### config.mk
export PLATFORM = ihp-sg13g2
export DESIGN_NAME = sync_fifo_prog
export DESIGN_NICKNAME = d
export VERILOG_FILES = /design/src/rtl/fifo_pkg.sv /design/src/rtl/fifo_ram.sv /design/src/rtl/sync_fifo_prog.sv
export SDC_FILE = /design/constraint.sdc
export NUM_CORES = 1
export LEC_CHECK = 0
export BUFFER_PORTS_ARGS = -buffer_cell sg13g2_buf_2
export CAP_MARGIN = 25
export CORE_ASPECT_RATIO = 0.7
export CORE_MARGIN = 25
export CORE_UTILIZATION = 62
export CTS_BUF_LIST = sg13g2_buf_4
export DETAILED_ROUTE_END_ITERATION = 16
export PLACE_DENSITY = 0.83
export SETUP_SLACK_MARGIN = 0.1
export SYNTH_ARGS = -nofsm -noshare
export SYNTH_HDL_FRONTEND = slang
export SYNTH_SLANG_ARGS = --single-unit
### constraint.sdc
create_clock -name clk -period 1.4 [get_ports clk]
set_input_delay 0.21 -clock clk [delete_from_list [all_inputs] [get_ports clk]]
set_output_delay 0.21 -clock clk [all_outputs]
set_load 0.02 [all_outputs]
### src/rtl/fifo_pkg.sv
// Shared constants and elaboration-time helpers for the programmable sync FIFO.
package fifo_pkg;

    localparam int FIFO_MODE_STD  = 0;
    localparam int FIFO_MODE_FWFT = 1;

    function automatic int clog2(input int value);
        int r;
        r = 0;
        for (int i = 0; i < 31; i++) begin
            if ((1 << i) < value) r = i + 1;
        end
        return r;
    endfunction

    // Legal configuration: at least two entries and 0 <= ae < af <= depth.
    function automatic bit thresh_ok(input int depth, input int ae, input int af);
        return (depth >= 2) && (ae >= 0) && (ae < af) && (af <= depth);
    endfunction

endpackage

### src/rtl/fifo_ram.sv
// Simple dual-port register array: synchronous write, asynchronous read.
module fifo_ram
    import fifo_pkg::*;
#(
    parameter int DATA_W = 32,
    parameter int DEPTH  = 16,
    parameter int PTR_W  = 4
) (
    input  logic              clk,
    input  logic              i_we,
    input  logic [PTR_W-1:0]  i_waddr,
    input  logic [DATA_W-1:0] i_wdata,
    input  logic [PTR_W-1:0]  i_raddr,
    output logic [DATA_W-1:0] o_rdata
);

    logic [DATA_W-1:0] r_mem [DEPTH];

    always_ff @(posedge clk) begin
        if (i_we) r_mem[i_waddr] <= i_wdata;
    end

    assign o_rdata = r_mem[i_raddr];

endmodule

### src/rtl/sync_fifo_prog.sv
// Parametrised single-clock FIFO with any depth, optional FWFT read, programmable
// almost flags, sticky overflow/underflow and synchronous flush.
module sync_fifo_prog
    import fifo_pkg::*;
#(
    parameter int DATA_W    = 32,
    parameter int DEPTH     = 16,
    parameter int FWFT      = FIFO_MODE_STD,
    parameter int AF_THRESH = DEPTH - 2,
    parameter int AE_THRESH = 2
) (
    input  logic                    clk,
    input  logic                    rstb,
    input  logic                    flush,
    input  logic                    clr_err,
    input  logic                    wren,
    input  logic [DATA_W-1:0]       write_data,
    input  logic                    ren,
    output logic [DATA_W-1:0]       read_data,
    output logic                    fifo_full,
    output logic                    fifo_empty,
    output logic                    almost_full,
    output logic                    almost_empty,
    output logic [clog2(DEPTH):0]   room_avail,
    output logic [clog2(DEPTH):0]   data_avail,
    output logic                    overflow,
    output logic                    underflow
);

    localparam int PTR_W = clog2(DEPTH);
    localparam int CNT_W = PTR_W + 1;
    localparam logic [CNT_W-1:0] DEPTH_C  = CNT_W'(DEPTH);
    localparam logic [CNT_W-1:0] AF_C     = CNT_W'(AF_THRESH);
    localparam logic [CNT_W-1:0] AE_C     = CNT_W'(AE_THRESH);
    localparam logic [PTR_W-1:0] LAST_PTR = PTR_W'(DEPTH - 1);

    if (!thresh_ok(DEPTH, AE_THRESH, AF_THRESH)) begin : g_bad_cfg
        $error("sync_fifo_prog: need DEPTH>=2 and 0 <= AE_THRESH < AF_THRESH <= DEPTH");
    end

    logic [PTR_W-1:0]  r_wr_ptr;
    logic [PTR_W-1:0]  r_rd_ptr;
    logic [CNT_W-1:0]  r_count;
    logic [CNT_W-1:0]  r_room;
    logic [CNT_W-1:0]  w_count_nxt;
    logic              r_full;
    logic              r_empty;
    logic              r_afull;
    logic              r_aempty;
    logic              r_ovf;
    logic              r_unf;
    logic              w_wr_acc;
    logic              w_rd_acc;
    logic              w_wr_rej;
    logic              w_rd_rej;
    logic [DATA_W-1:0] w_ram_rdata;

    // Explicit wrap so non-power-of-two depths never index past DEPTH-1.
    function automatic logic [PTR_W-1:0] ptr_inc(input logic [PTR_W-1:0] p);
        return (p == LAST_PTR) ? '0 : p + 1'b1;
    endfunction

    // Flush overrides both requests, so neither an access nor a refusal is seen.
    assign w_wr_acc = wren && !r_full  && !flush;
    assign w_rd_acc = ren  && !r_empty && !flush;
    assign w_wr_rej = wren &&  r_full  && !flush;
    assign w_rd_rej = ren  &&  r_empty && !flush;

    always_comb begin
        w_count_nxt = r_count;
        if (flush)                      w_count_nxt = '0;
        else if (w_wr_acc && !w_rd_acc) w_count_nxt = r_count + 1'b1;
        else if (!w_wr_acc && w_rd_acc) w_count_nxt = r_count - 1'b1;
    end

    always_ff @(posedge clk or negedge rstb) begin
        if (!rstb) begin
            r_wr_ptr <= '0;
            r_rd_ptr <= '0;
            r_count  <= '0;
            r_room   <= DEPTH_C;
            r_full   <= 1'b0;
            r_empty  <= 1'b1;
            r_afull  <= 1'b0;
            r_aempty <= 1'b1;
            r_ovf    <= 1'b0;
            r_unf    <= 1'b0;
        end else begin
            r_count  <= w_count_nxt;
            r_room   <= DEPTH_C - w_count_nxt;
            r_full   <= (w_count_nxt == DEPTH_C);
            r_empty  <= (w_count_nxt == '0);
            r_afull  <= (w_count_nxt >= AF_C);
            r_aempty <= (w_count_nxt <= AE_C);
            if (flush) begin
                r_wr_ptr <= '0;
                r_rd_ptr <= '0;
                r_ovf    <= 1'b0;
                r_unf    <= 1'b0;
            end else begin
                if (w_wr_acc) r_wr_ptr <= ptr_inc(r_wr_ptr);
                if (w_rd_acc) r_rd_ptr <= ptr_inc(r_rd_ptr);
                // A new refusal beats a simultaneous clear.
                if (w_wr_rej)     r_ovf <= 1'b1;
                else if (clr_err) r_ovf <= 1'b0;
                if (w_rd_rej)     r_unf <= 1'b1;
                else if (clr_err) r_unf <= 1'b0;
            end
        end
    end

    fifo_ram #(
        .DATA_W (DATA_W),
        .DEPTH  (DEPTH),
        .PTR_W  (PTR_W)
    ) u_ram (
        .clk     (clk),
        .i_we    (w_wr_acc),
        .i_waddr (r_wr_ptr),
        .i_wdata (write_data),
        .i_raddr (r_rd_ptr),
        .o_rdata (w_ram_rdata)
    );

    if (FWFT == FIFO_MODE_FWFT) begin : g_fwft
        // Head entry shown directly; forced to zero while empty so reset reads 0.
        assign read_data = r_empty ? '0 : w_ram_rdata;
    end else begin : g_std
        logic [DATA_W-1:0] r_rdata;
        always_ff @(posedge clk or negedge rstb) begin
            if (!rstb)         r_rdata <= '0;
            else if (w_rd_acc) r_rdata <= w_ram_rdata;
        end
        assign read_data = r_rdata;
    end

    assign fifo_full    = r_full;
    assign fifo_empty   = r_empty;
    assign almost_full  = r_afull;
    assign almost_empty = r_aempty;
    assign room_avail   = r_room;
    assign data_avail   = r_count;
    assign overflow     = r_ovf;
    assign underflow    = r_unf;

endmodule

==> run_results.csv, run 1 <==
group,metric,value,unit
run_status,run_status,"complete, but fails checks",
run_status,violations,"max-fanout violations",
timing,finalHoldViolCount,0,
setup_path,timing.rr.end,"read_data[20]$_DFFE_PN0P_",
worst_hold_path,min_path_type,"in -> reg",
power,pwr-share-comb,0.135,
power,p_clk_frac,0.189,
routing,routedWlPerCell,34.5,um
place,io_buffers,85,
timing,drv_fanout,1,
die,dieHeight,282,um
layout,seqCellArea,27800,sq um
die,io_pins,86,
layout,fin_util,0.748,
synthesis,synth_commonest_cells,"567 x dfrbpq_1, 552 x mux2_1, 154 x mux4_1",
global_route,track_usage,0.104,
place,gp_congestion,0.478,
routing,firstDrtPassIters,4,
clocking,htreeDepth,4,
setup_path,start_kind,"register",
synthesis,avgSynthCellArea,29.5,sq um
power,p_int,30.6,mW
clocking,clockBufferDepth,3,
place,pre_cts_slack,-193,ps
timing,clock.fmax,0.767,GHz
synthesis,syn_area,47800,sq um
clocking,cts-root-buf,"buf_4",
synthesis,synth_cell_type_count,34,
routing,drt-total-wl,87.7,mm
power,swShare,0.179,
die,row_count,61,
layout,n_fill_cell,2832,
layout,final_layout_size_suffix_gt1_frac,0.173,
routing,via_per_inst,5.99,
setup_path,worst_setup_path_end_kind,"register",
worst_hold_path,min_path_cells,3,
setup_path,crit_start,"r_rd_ptr[1]$_DFFE_PN0P_",
setup_path,required,1760,ps
synthesis,netlist_instances,1622,
synthesis,synth_area_leaders,"dfrbpq_1 58%, mux2_1 21%, mux4_1 12%, buf_8 2.6%, buf_1 1.1%",
power,power_leakage,1640,nW
clocking,numClockSinks,567,
setup_path,path_max_fanout,5,
power,ir_worst_vdd,8450,uV
clocking,clk_latency,490,ps
job,max-cap-violations,0,
routing,drt-initial-drc-count,654,
die,fp.dieW,382,um
timing,relSlewSlack,0.851,
timing,finalClockSkew,23.5,ps
setup_path,reg2reg_from,"r_rd_ptr[1]$_DFFE_PN0P_",
routing,detail-route-antenna-nets,0,
global_route,grt-ovfl-total,0,
global_route,grt_pass1_vias,16721,
synthesis,yosys_warnings,1,
setup_path,reg2reg_depth,7,
layout,multi_input_area,17400,sq um
global_route,antenna_found_initial,0,
timing,tightestPinTransition,373,ps
synthesis,synth-seq-cells,567,
synthesis,synth_flop_cell,"dfrbpq_1",
layout,fin_nets,2526,
clocking,path_clk_slew,50,ps
clocking,cts_made_buffers,109,
die,core-area,76400,sq um
setup_path,reg2reg_setup_slack,100,ps
synthesis,synth_area_leader_cell,"dfrbpq_1",
power,pwr_density_cell,651,nW/um^2
synthesis,synth_top_area_share,0.581,
timing,fin_ws,96.6,ps
layout,n_antenna_cell,0,
setup_path,endpoint,"read_data[20]$_DFFE_PN0P_",
die,initial_utilization,0.626,
setup_path,crit_arrival,1660,ps
timing,period_minus_slack,1300,ps
layout,area_delta_synth_final,19.6,%
setup_path,path_class,"reg -> reg",
global_route,grt_start_max_net_pins,17,
timing,finalCritPeriodShare,0.931,
synthesis,yosysMostFrequentCell,"dfrbpq_1",
place,dp_hpwl,63.7,mm
routing,num_vias,15239,
power,power_switching,6.65,mW
die,die_area,108000,sq um
clocking,cts_tree,"done",
timing,rsz0062_at_grt,"true",
timing,setup_viol,0,
routing,drc,0,
power,p_seq_frac,0.676,
timing,maxSlewViolCount,0,
global_route,grt_pass1_wl,131,mm
synthesis,synth-seq-area-share,0.581,
die,tap-cell-count,0,
-- registers in the layout, summed over array words and instances, names as in the netlist --
| name | flops |
|---|---|
| data_avail | 4 |
| room_avail | 5 |
| fifo_full | 1 |
| almost_empty | 1 |
| r_rd_ptr | 4 |
| read_data | 32 |
| underflow | 1 |
| r_wr_ptr | 4 |
| almost_full | 1 |
| u_ram.r_mem | 512 |
| fifo_empty | 1 |
| overflow | 1 |
-- power groups by stage --
stage	clock network, mW	registers, mW	logic, mW
2_1_floorplan	0	25.4	3.28
3_3_place_gp	0	25.4	4.70
3_5_place_dp	0	25.4	4.79
4_1_cts	7.02	25.1	4.94
5_1_grt	7.66	25.3	5.37
6_report	7.04	25.1	5.02
-- critical path, cell delays in order (launching register included) --
cell and delay [ps]:
dfrbpq_2 220, buf_8 90, buf_8 80, buf_2 150, mux4_1 260, mux2_1 130
a22oi_1 170, o21ai_1 70
-- per-stage QoR --
step / setup TNS [ps] / hold slack (ps) / power, mW / instance area, sq um / cells
6_report: 0 / 92.4 / 37.2 / 57100 / 2543
5_1_grt: 0 / 24.0 / 38.3 / 57100 / 2543
4_1_cts: 0 / 13.9 / 37.1 / 56400 / 2519
3_5_place_dp: -3590 / 292 / 30.2 / 53500 / 2312
3_3_place_gp: -969 / 294 / 30.1 / 53500 / 2310
2_1_floorplan: 0 / 299 / 28.7 / 51500 / 2133
-- cell families (layout without fill, tap and decap cells) --
group | count (synthesis) | count (layout) | synth area share
mux | 706 | 706 | 0.332
simple gates | 93 | 93 | 0.0181
flops | 567 | 567 | 0.581
xor+xnor | 17 | 17 | 0.00516
other cells | 1 | 512 | 0.000152
buf+inv | 207 | 617 | 0.0562
compound gates | 31 | 31 | 0.00667
-- cells in the final DEF, fill, tap and decap left out, types with 6 or more instances in the layout --
cell / n
buf_16: 19
dlygate4sd3_1: 33
buf_8: 96
xnor2_1: 10
tiehi: 512
inv_2: 16
nor2_1: 28
nor2_2: 14
xor2_1: 7
buf_4: 141
dfrbpq_1: 556
nand2_1: 9
mux2_1: 552
dfrbpq_2: 11
o21ai_1: 11
a22oi_1: 10
mux4_1: 154
buf_2: 121
inv_1: 50
buf_1: 140
a21oi_1: 6
-- final cells by class --
class,count,area share
flip-flops and latches,567,0.487
multi-input cells,847,0.305
repair buffers,437,0.108
tie cells,512,0.0650
clock buffers,113,0.0287
clock inverters,53,0.00565
inverters,14,0.00133
-- layer usage --
metal,global-route usage,routed length [um]
Metal3,0.177,40600
Metal2,0.243,46100
Metal5,0,0
Metal4,0.000621,1070
-- repair_timing --
item,in CTS,in global routing
pin swaps,9,14
hold buffers,32,1
hold endpoints to repair,94,1
gates cloned,0,0
resized for setup,50,58
setup endpoints to repair,173,424
setup buffers,9,23
-- how the worst min path moves through the flow --
stage | start | endpoint | slack (ps)
floorplan | u_ram.r_mem[10][10]$_DFFE_PP_ | u_ram.r_mem[10][10]$_DFFE_PP_ | 300
global placement | read_data[10]$_DFFE_PN0P_ | read_data[10]$_DFFE_PN0P_ | 290
detailed placement | read_data[10]$_DFFE_PN0P_ | read_data[10]$_DFFE_PN0P_ | 290
CTS | write_data[17] | u_ram.r_mem[6][17]$_DFFE_PP_ | 10
global route | write_data[30] | u_ram.r_mem[7][30]$_DFFE_PP_ | 20
finish | write_data[30] | u_ram.r_mem[7][30]$_DFFE_PP_ | 90
No activity file was read; power rests on OpenSTA's default activity.
==> inputs of run 2 (changes only) <==
Settings changed: ABC_AREA set to 1, HOLD_SLACK_MARGIN set to 0.1.
==> run 2 against run 1 <==
Net effect:
- the flow still finishes with violations (max-fanout violations)
- maximum frequency fell by 0.40%
- clock power barely moved
- synthesized cell count rose by 80%
- clock skew fell by 1.6 ps
- global-route usage rose by 2.4 points
- via count rose by 57%
- flip-flop and latch count did not move
- sequential power fell by 2%
- sequential share of layout area fell by 0.96 points
- count of clock-buffer cells in the layout did not move
- utilization rose by 2.9 points
- cell area rose by 2.0%
- largest power group unchanged
==> run_results.csv, run 2 <==
group,metric,value,unit
run_status,run_status,"complete, but fails checks",
run_status,violations,"max-fanout violations",
place,io_buffers,85,
layout,n_antenna_cell,0,
clocking,cts-root-buf,"buf_4",
synthesis,yosysMostFrequentCell,"o21ai_1",
layout,final_cell_mix,"717 x o21ai_1, 628 x nand2_1, 564 x dfrbpq_1, 512 x tiehi, 205 x buf_4",
place,dpl_cell_area,54400,sq um
routing,routedWlPerCell,28.1,um
synthesis,synth_cell_type_count,30,
timing,period_minus_slack,1310,ps
worst_hold_path,hold_end,"u_ram.r_mem[8][4]$_DFFE_PP_",
layout,multi_input_area,16700,sq um
place,gp_congestion,0.485,
synthesis,synth_commonest_cells,"717 x o21ai_1, 640 x nand2_1, 567 x dfrbpq_1",
setup_path,cpMaxStageDelayCell,"dfrbpq_2",
synthesis,synth-seq-area-share,0.583,
routing,firstDrtPassIters,5,
synthesis,synth-seq-cells,567,
global_route,grt_pass1_vias,23120,
routing,num_vias,23910,
global_route,grt-ovfl-total,0,
setup_path,reg2reg_setup_slack,90,ps
setup_path,path_class,"reg -> reg",
layout,final_common_cell,"o21ai_1",
setup_path,crit_arrival,1640,ps
place,dp_hpwl,81.8,mm
layout,top_register,"u_ram.r_mem",
synthesis,synth_flop_cell,"dfrbpq_1",
die,die_area,108000,sq um
clocking,htreeDepth,4,
setup_path,worst_setup_path_end_kind,"register",
worst_hold_path,hold_path_startpoint,"write_data[4]",
clocking,cts_made_buffers,107,
die,fp.dieW,381,um
setup_path,timing.rr.end,"read_data[22]$_DFFE_PN0P_",
timing,setup_viol,0,
die,dieHeight,282,um
synthesis,yosys_warnings,1,
synthesis,syn_area,47600,sq um
synthesis,synth_top_area_share,0.583,
layout,finish.instance_area,58300,sq um
clocking,cts_tree,"done",
worst_hold_path,min_path_cells,4,
routing,drt-total-wl,111,mm
global_route,grt_start_max_net_pins,17,
job,max-cap-violations,0,
setup_path,worstPathCellList,"inv_2 > nand2_2 > buf_8 > buf_8 > buf_8 > nor2_1 > nor4_1 > nand2b_2 > nand2_1 > o21ai_1",
routing,drt-initial-drc-count,1749,
power,pwr_density_cell,640,nW/um^2
timing,hold_slack,147,ps
die,io_pins,86,
die,tap-cell-count,0,
timing,maxSlewViolCount,0,
die,initial_utilization,0.635,
timing,drv_fanout,1,
setup_path,start_kind,"register",
power,ir_worst_vdd,22900,uV
clocking,clockBufferDepth,3,
layout,n_fill_cell,3063,
die,row_count,60,
timing,finalCritPeriodShare,0.935,
timing,fin_ws,91.5,ps
timing,finalHoldViolCount,0,
timing,fin_setup_tns,0,ps
layout,seqCellArea,27800,sq um
die,core-area,75000,sq um
synthesis,synth_area_leaders,"dfrbpq_1 58%, o21ai_1 14%, nand2_1 9.7%, buf_2 2.5%, nor3_1 2.0%",
setup_path,reg2reg_depth,10,
setup_path,cp_common_cell,"buf_8",
setup_path,required,1730,ps
power,fin_total_pwr,37.3,mW
power,power_leakage,1420,nW
setup_path,reg2reg_from,"r_rd_ptr[0]$_DFFE_PN0P_",
synthesis,synth_area_leader_cell,"dfrbpq_1",
timing,tightestPinTransition,338,ps
clocking,clk_latency,490,ps
timing,finalClockSkew,21.9,ps
layout,fin_nets,3930,
worst_hold_path,min_path_type,"in -> reg",
clocking,numClockSinks,567,
place,pre_cts_slack,-152,ps
routing,via_per_inst,6.06,
layout,largest_reg_flops,512,
clocking,path_clk_slew,50,ps
synthesis,netlist_instances,2912,
timing,rsz0062_at_grt,"true",
setup_path,path_max_fanout,7,
timing,relSlewSlack,0.865,
layout,final_layout_size_suffix_gt1_frac,0.146,
routing,detail-route-antenna-nets,0,
setup_path,critPathMaxStageDelay,250,ps
timing,clock.fmax,0.764,GHz
layout,area_delta_synth_final,22.3,%
global_route,grt_pass1_wl,165,mm
routing,drc,0,
global_route,track_usage,0.128,
synthesis,avgSynthCellArea,16.4,sq um
global_route,antenna_found_initial,0,
-- run 2: cell types whose count changed in the layout (fill, tap and decap cells not counted), sizes merged, moves of 22 or more --
cell	before	now
o21ai	11	717
nand2	14	651
mux2	552	0
buf	517	690
mux4	154	0
inv	67	204
nor3	6	108
a21oi	6	103
nor2	42	133
nand2b	4	63
nand3	4	57
nor4	6	28
-- run 2: worst max-delay path by stage --
stage / startpoint / to / slack (ps) / cells past startpoint
floorplan: flush / u_ram.r_mem[7][0]$_DFFE_PP_ / 250 / 9
global placement: wren / u_ram.r_mem[2][18]$_DFFE_PP_ / -120 / 9
detailed placement: wren / u_ram.r_mem[2][10]$_DFFE_PP_ / -150 / 10
CTS: fifo_full$_DFF_PN0_ / room_avail[4]$_DFF_PN1_ / 100 / 10
global route: r_rd_ptr[0]$_DFFE_PN0P_ / read_data[22]$_DFFE_PN0P_ / 10 / 10
finish: r_rd_ptr[0]$_DFFE_PN0P_ / read_data[22]$_DFFE_PN0P_ / 90 / 10
-- run 2: kinds of logic (layout without fill, tap and decap cells) --
family,after synthesis,count (layout),share of synthesized area
flops,567,567,0.583
xor+xnor,2,2,0.000609
other cells,1,512,0.000152
compound gates,851,851,0.163
simple gates,1084,1084,0.181
buf+inv,407,931,0.0722
-- run 2: final cells by class --
type                    count  area share
clock buffers             113      0.0282
clock inverters            51     0.00511
inverters                 153      0.0147
multi-input cells        1937       0.286
flip-flops and latches    567       0.477
tie cells                 512      0.0638
repair buffers            614       0.125
-- run 2: what timing repair did --
item | CTS | global route
endpoints found under the setup margin | 324 | 363
pin swaps | 2 | 31
gates cloned | 0 | 0
setup buffers | 11 | 13
gates resized for setup | 29 | 170
hold buffers | 37 | 0
hold endpoints to repair | 119 | 0
-- run 2: metal layers --
metal,track usage,wire length [um]
Metal3,0.214,49300
Metal4,0.00457,6690
Metal2,0.301,54900
Metal5,0,88
-- run 2: power breakdown --
part / internal (mW) / switching [mW]
Combinational: 2.22 / 3.28
Sequential: 24.1 / 0.687
Clock: 3.09 / 3.97
-- run 2: through the flow --
stage	std cells	util
2_1_floorplan	3423	-
3_3_place_gp	3720	0.725
3_5_place_dp	3722	0.725
4_1_cts	3934	0.762
5_1_grt	3947	0.777
6_report	3947	0.777
-- run 2: worst max-delay path, delay by kind of cell (launching register included) --
family / cells / cell delay (ps)
compound gates: 1 / 140
buf+inv: 4 / 320
flops: 1 / 250
simple gates: 5 / 460
==> inputs of run 3 (changes only) <==
Settings changed: PLACE_DENSITY 0.83 to 0.88.
==> run 3 against run 2 <==
Net effect:
- the flow finishes with violations (max-fanout violations, negative setup slack)
- hold slack worse by 18 ps
- count of clock-buffer cells in the layout did not move
- global-route usage rose by 0.22 points
- flip-flop and latch count did not move
- critical path depth rose by 1
- maximum frequency shrank 15%
- cell area up 4.6%
- critical endpoint is now u_ram.r_mem[3][3]$_DFFE_PP_
- largest cell class unchanged
- largest power group unchanged
==> run_results.csv, run 3 (same netlist as run 2, synthesis figures left out) <==
group,metric,value,unit
setup_path,worstPathCellList,"dlygate4sd3_1 > buf_2 > inv_1 > nor3_2 > buf_1 > buf_1 > and3_2 > nand2_2 > buf_8 > buf_1 > o21ai_1",
clocking,clk_latency,500,ps
timing,finalCritPeriodShare,1.10,
clocking,numClockSinks,567,
global_route,grt_start_max_net_pins,17,
timing,finalClockSkew,27.3,ps
setup_path,reg2reg_from,"fifo_full$_DFF_PN0_",
layout,fin_util,0.812,
job,max-cap-violations,0,
power,pwr_density_cell,627,nW/um^2
die,dieHeight,282,um
timing,drv_fanout,1,
timing,fin_ws,-145,ps
timing,rsz0062_at_grt,"true",
setup_path,reg2reg_setup_slack,-130,ps
clocking,cts-root-buf,"buf_4",
setup_path,endpoint,"u_ram.r_mem[3][3]$_DFFE_PP_",
timing,finalHoldViolCount,0,
timing,relSlewSlack,0.866,
die,initial_utilization,0.635,
clocking,cts_tree,"done",
setup_path,crit_arrival,1880,ps
setup_path,critPathMaxStageDelay,360,ps
place,dp_hpwl,83.6,mm
layout,final_cell_mix,"717 x o21ai_1, 609 x nand2_1, 561 x dfrbpq_1, 512 x tiehi, 204 x buf_1",
power,ir_worst_vdd,17600,uV
timing,setup_viol,23,
routing,drc,0,
layout,final_common_cell,"o21ai_1",
setup_path,cp_common_cell,"buf_1",
run_status,violations,"max-fanout violations, negative setup slack",
layout,top_register,"u_ram.r_mem",
die,tap-cell-count,0,
clocking,cts_made_buffers,107,
routing,detail-route-antenna-nets,0,
timing,tightestPinTransition,336,ps
setup_path,path_class,"in -> reg",
global_route,antenna_found_initial,0,
setup_path,start_kind,"input port",
layout,largest_reg_flops,512,
routing,routedWlPerCell,33.5,um
clocking,htreeDepth,4,
die,row_count,60,
routing,drt-initial-drc-count,2748,
global_route,grt-ovfl-total,0,
place,gp_congestion,0.493,
setup_path,reg2reg_depth,8,
setup_path,worst_setup_path_end_kind,"register",
routing,num_vias,26925,
timing,period_minus_slack,1540,ps
layout,area_delta_synth_final,27.9,%
place,dpl_cell_area,54100,sq um
place,io_buffers,85,
layout,n_antenna_cell,0,
setup_path,timing.rr.end,"u_ram.r_mem[3][3]$_DFFE_PP_",
routing,drt-total-wl,134,mm
setup_path,required,1730,ps
die,core-area,75000,sq um
place,pre_cts_slack,-137,ps
setup_path,crit_start,"wren",
clocking,clockBufferDepth,3,
setup_path,cpMaxStageDelayCell,"dlygate4sd3_1",
routing,firstDrtPassIters,5,
power,fin_total_pwr,38.2,mW
routing,via_per_inst,6.75,
die,fp.dieW,381,um
setup_path,path_max_fanout,8,
layout,final_layout_size_suffix_gt1_frac,0.166,
worst_hold_path,min_path_type,"in -> reg",
global_route,grt_pass1_wl,168,mm
timing,maxSlewViolCount,0,
die,io_pins,86,
power,power_leakage,1390,nW
die,die_area,108000,sq um
timing,clock.fmax,0.647,GHz
global_route,track_usage,0.130,
layout,finish.instance_area,60900,sq um
run_status,run_status,"complete, but fails checks",
layout,fin_nets,3979,
clocking,path_clk_slew,60,ps
global_route,grt_pass1_vias,23414,
run 3: timing repair:
item / 4_1_cts / 5_1_grt
setup buffers: 13 / 70
endpoints found under the hold margin: 94 / 0
endpoints found under the setup margin: 179 / 414
hold buffers: 34 / 0
pin swaps: 6 / 72
resized for setup: 41 / 419
run 3: how the worst min path moves through the flow:
stage,from,end,slack [ps],depth (start not counted)
after floorplan,u_ram.r_mem[11][2]$_DFFE_PP_,u_ram.r_mem[11][2]$_DFFE_PP_,270,2
after global placement,u_ram.r_mem[11][12]$_DFFE_PP_,u_ram.r_mem[11][12]$_DFFE_PP_,270,2
after detailed placement,u_ram.r_mem[3][3]$_DFFE_PP_,u_ram.r_mem[3][3]$_DFFE_PP_,280,2
after CTS,write_data[3],u_ram.r_mem[15][3]$_DFFE_PP_,110,4
after global routing,write_data[17],u_ram.r_mem[13][17]$_DFFE_PP_,110,4
final,write_data[17],u_ram.r_mem[13][17]$_DFFE_PP_,130,4
run 3: layout make-up:
type                       instances  area, sq um
tie                              512         3720
timing repair buffer             663         9800
clock buffer                     113         1640
multi-input combinational       1937        16900
inverter                         153          860
clock inverter                    46          270
sequential                       567        27800
fill                            2518        14100
run 3: critical path: cells and delay by family:
| family | cells | cell delay (ps) |
|---|---|---|
| AND/OR/NAND/NOR | 3 | 470 |
| AO/OA/AOI/OAI | 1 | 200 |
| buffers and inverters | 7 | 980 |
run 3: routing by layer:
| metal | GRT usage | share of wire | wire [um] |
|---|---|---|---|
| Metal5 | 0 | 0.0051 | 686 |
| Metal4 | 0.00473 | 0.13 | 17900 |
| Metal3 | 0.213 | 0.40 | 53400 |
| Metal2 | 0.313 | 0.46 | 61800 |
run 3: power breakdown:
group / internal, mW / total, mW / switching (mW)
clock: 3.08 / 7.26 / 4.17
sequential: 24.0 / 24.7 / 0.706
combinational: 2.49 / 6.21 / 3.72
total: 29.6 / 38.2 / 8.60
run 3: metrics by stage:
step                      std cells  hold WS [ps]  TNS, ps
after floorplan                3423           265        0
after global placement         3715           274    -2810
after detailed placement       3715           280    -5730
after CTS                      3921           108        0
after global routing           3991           108    -2210
final                          3991           129     -629
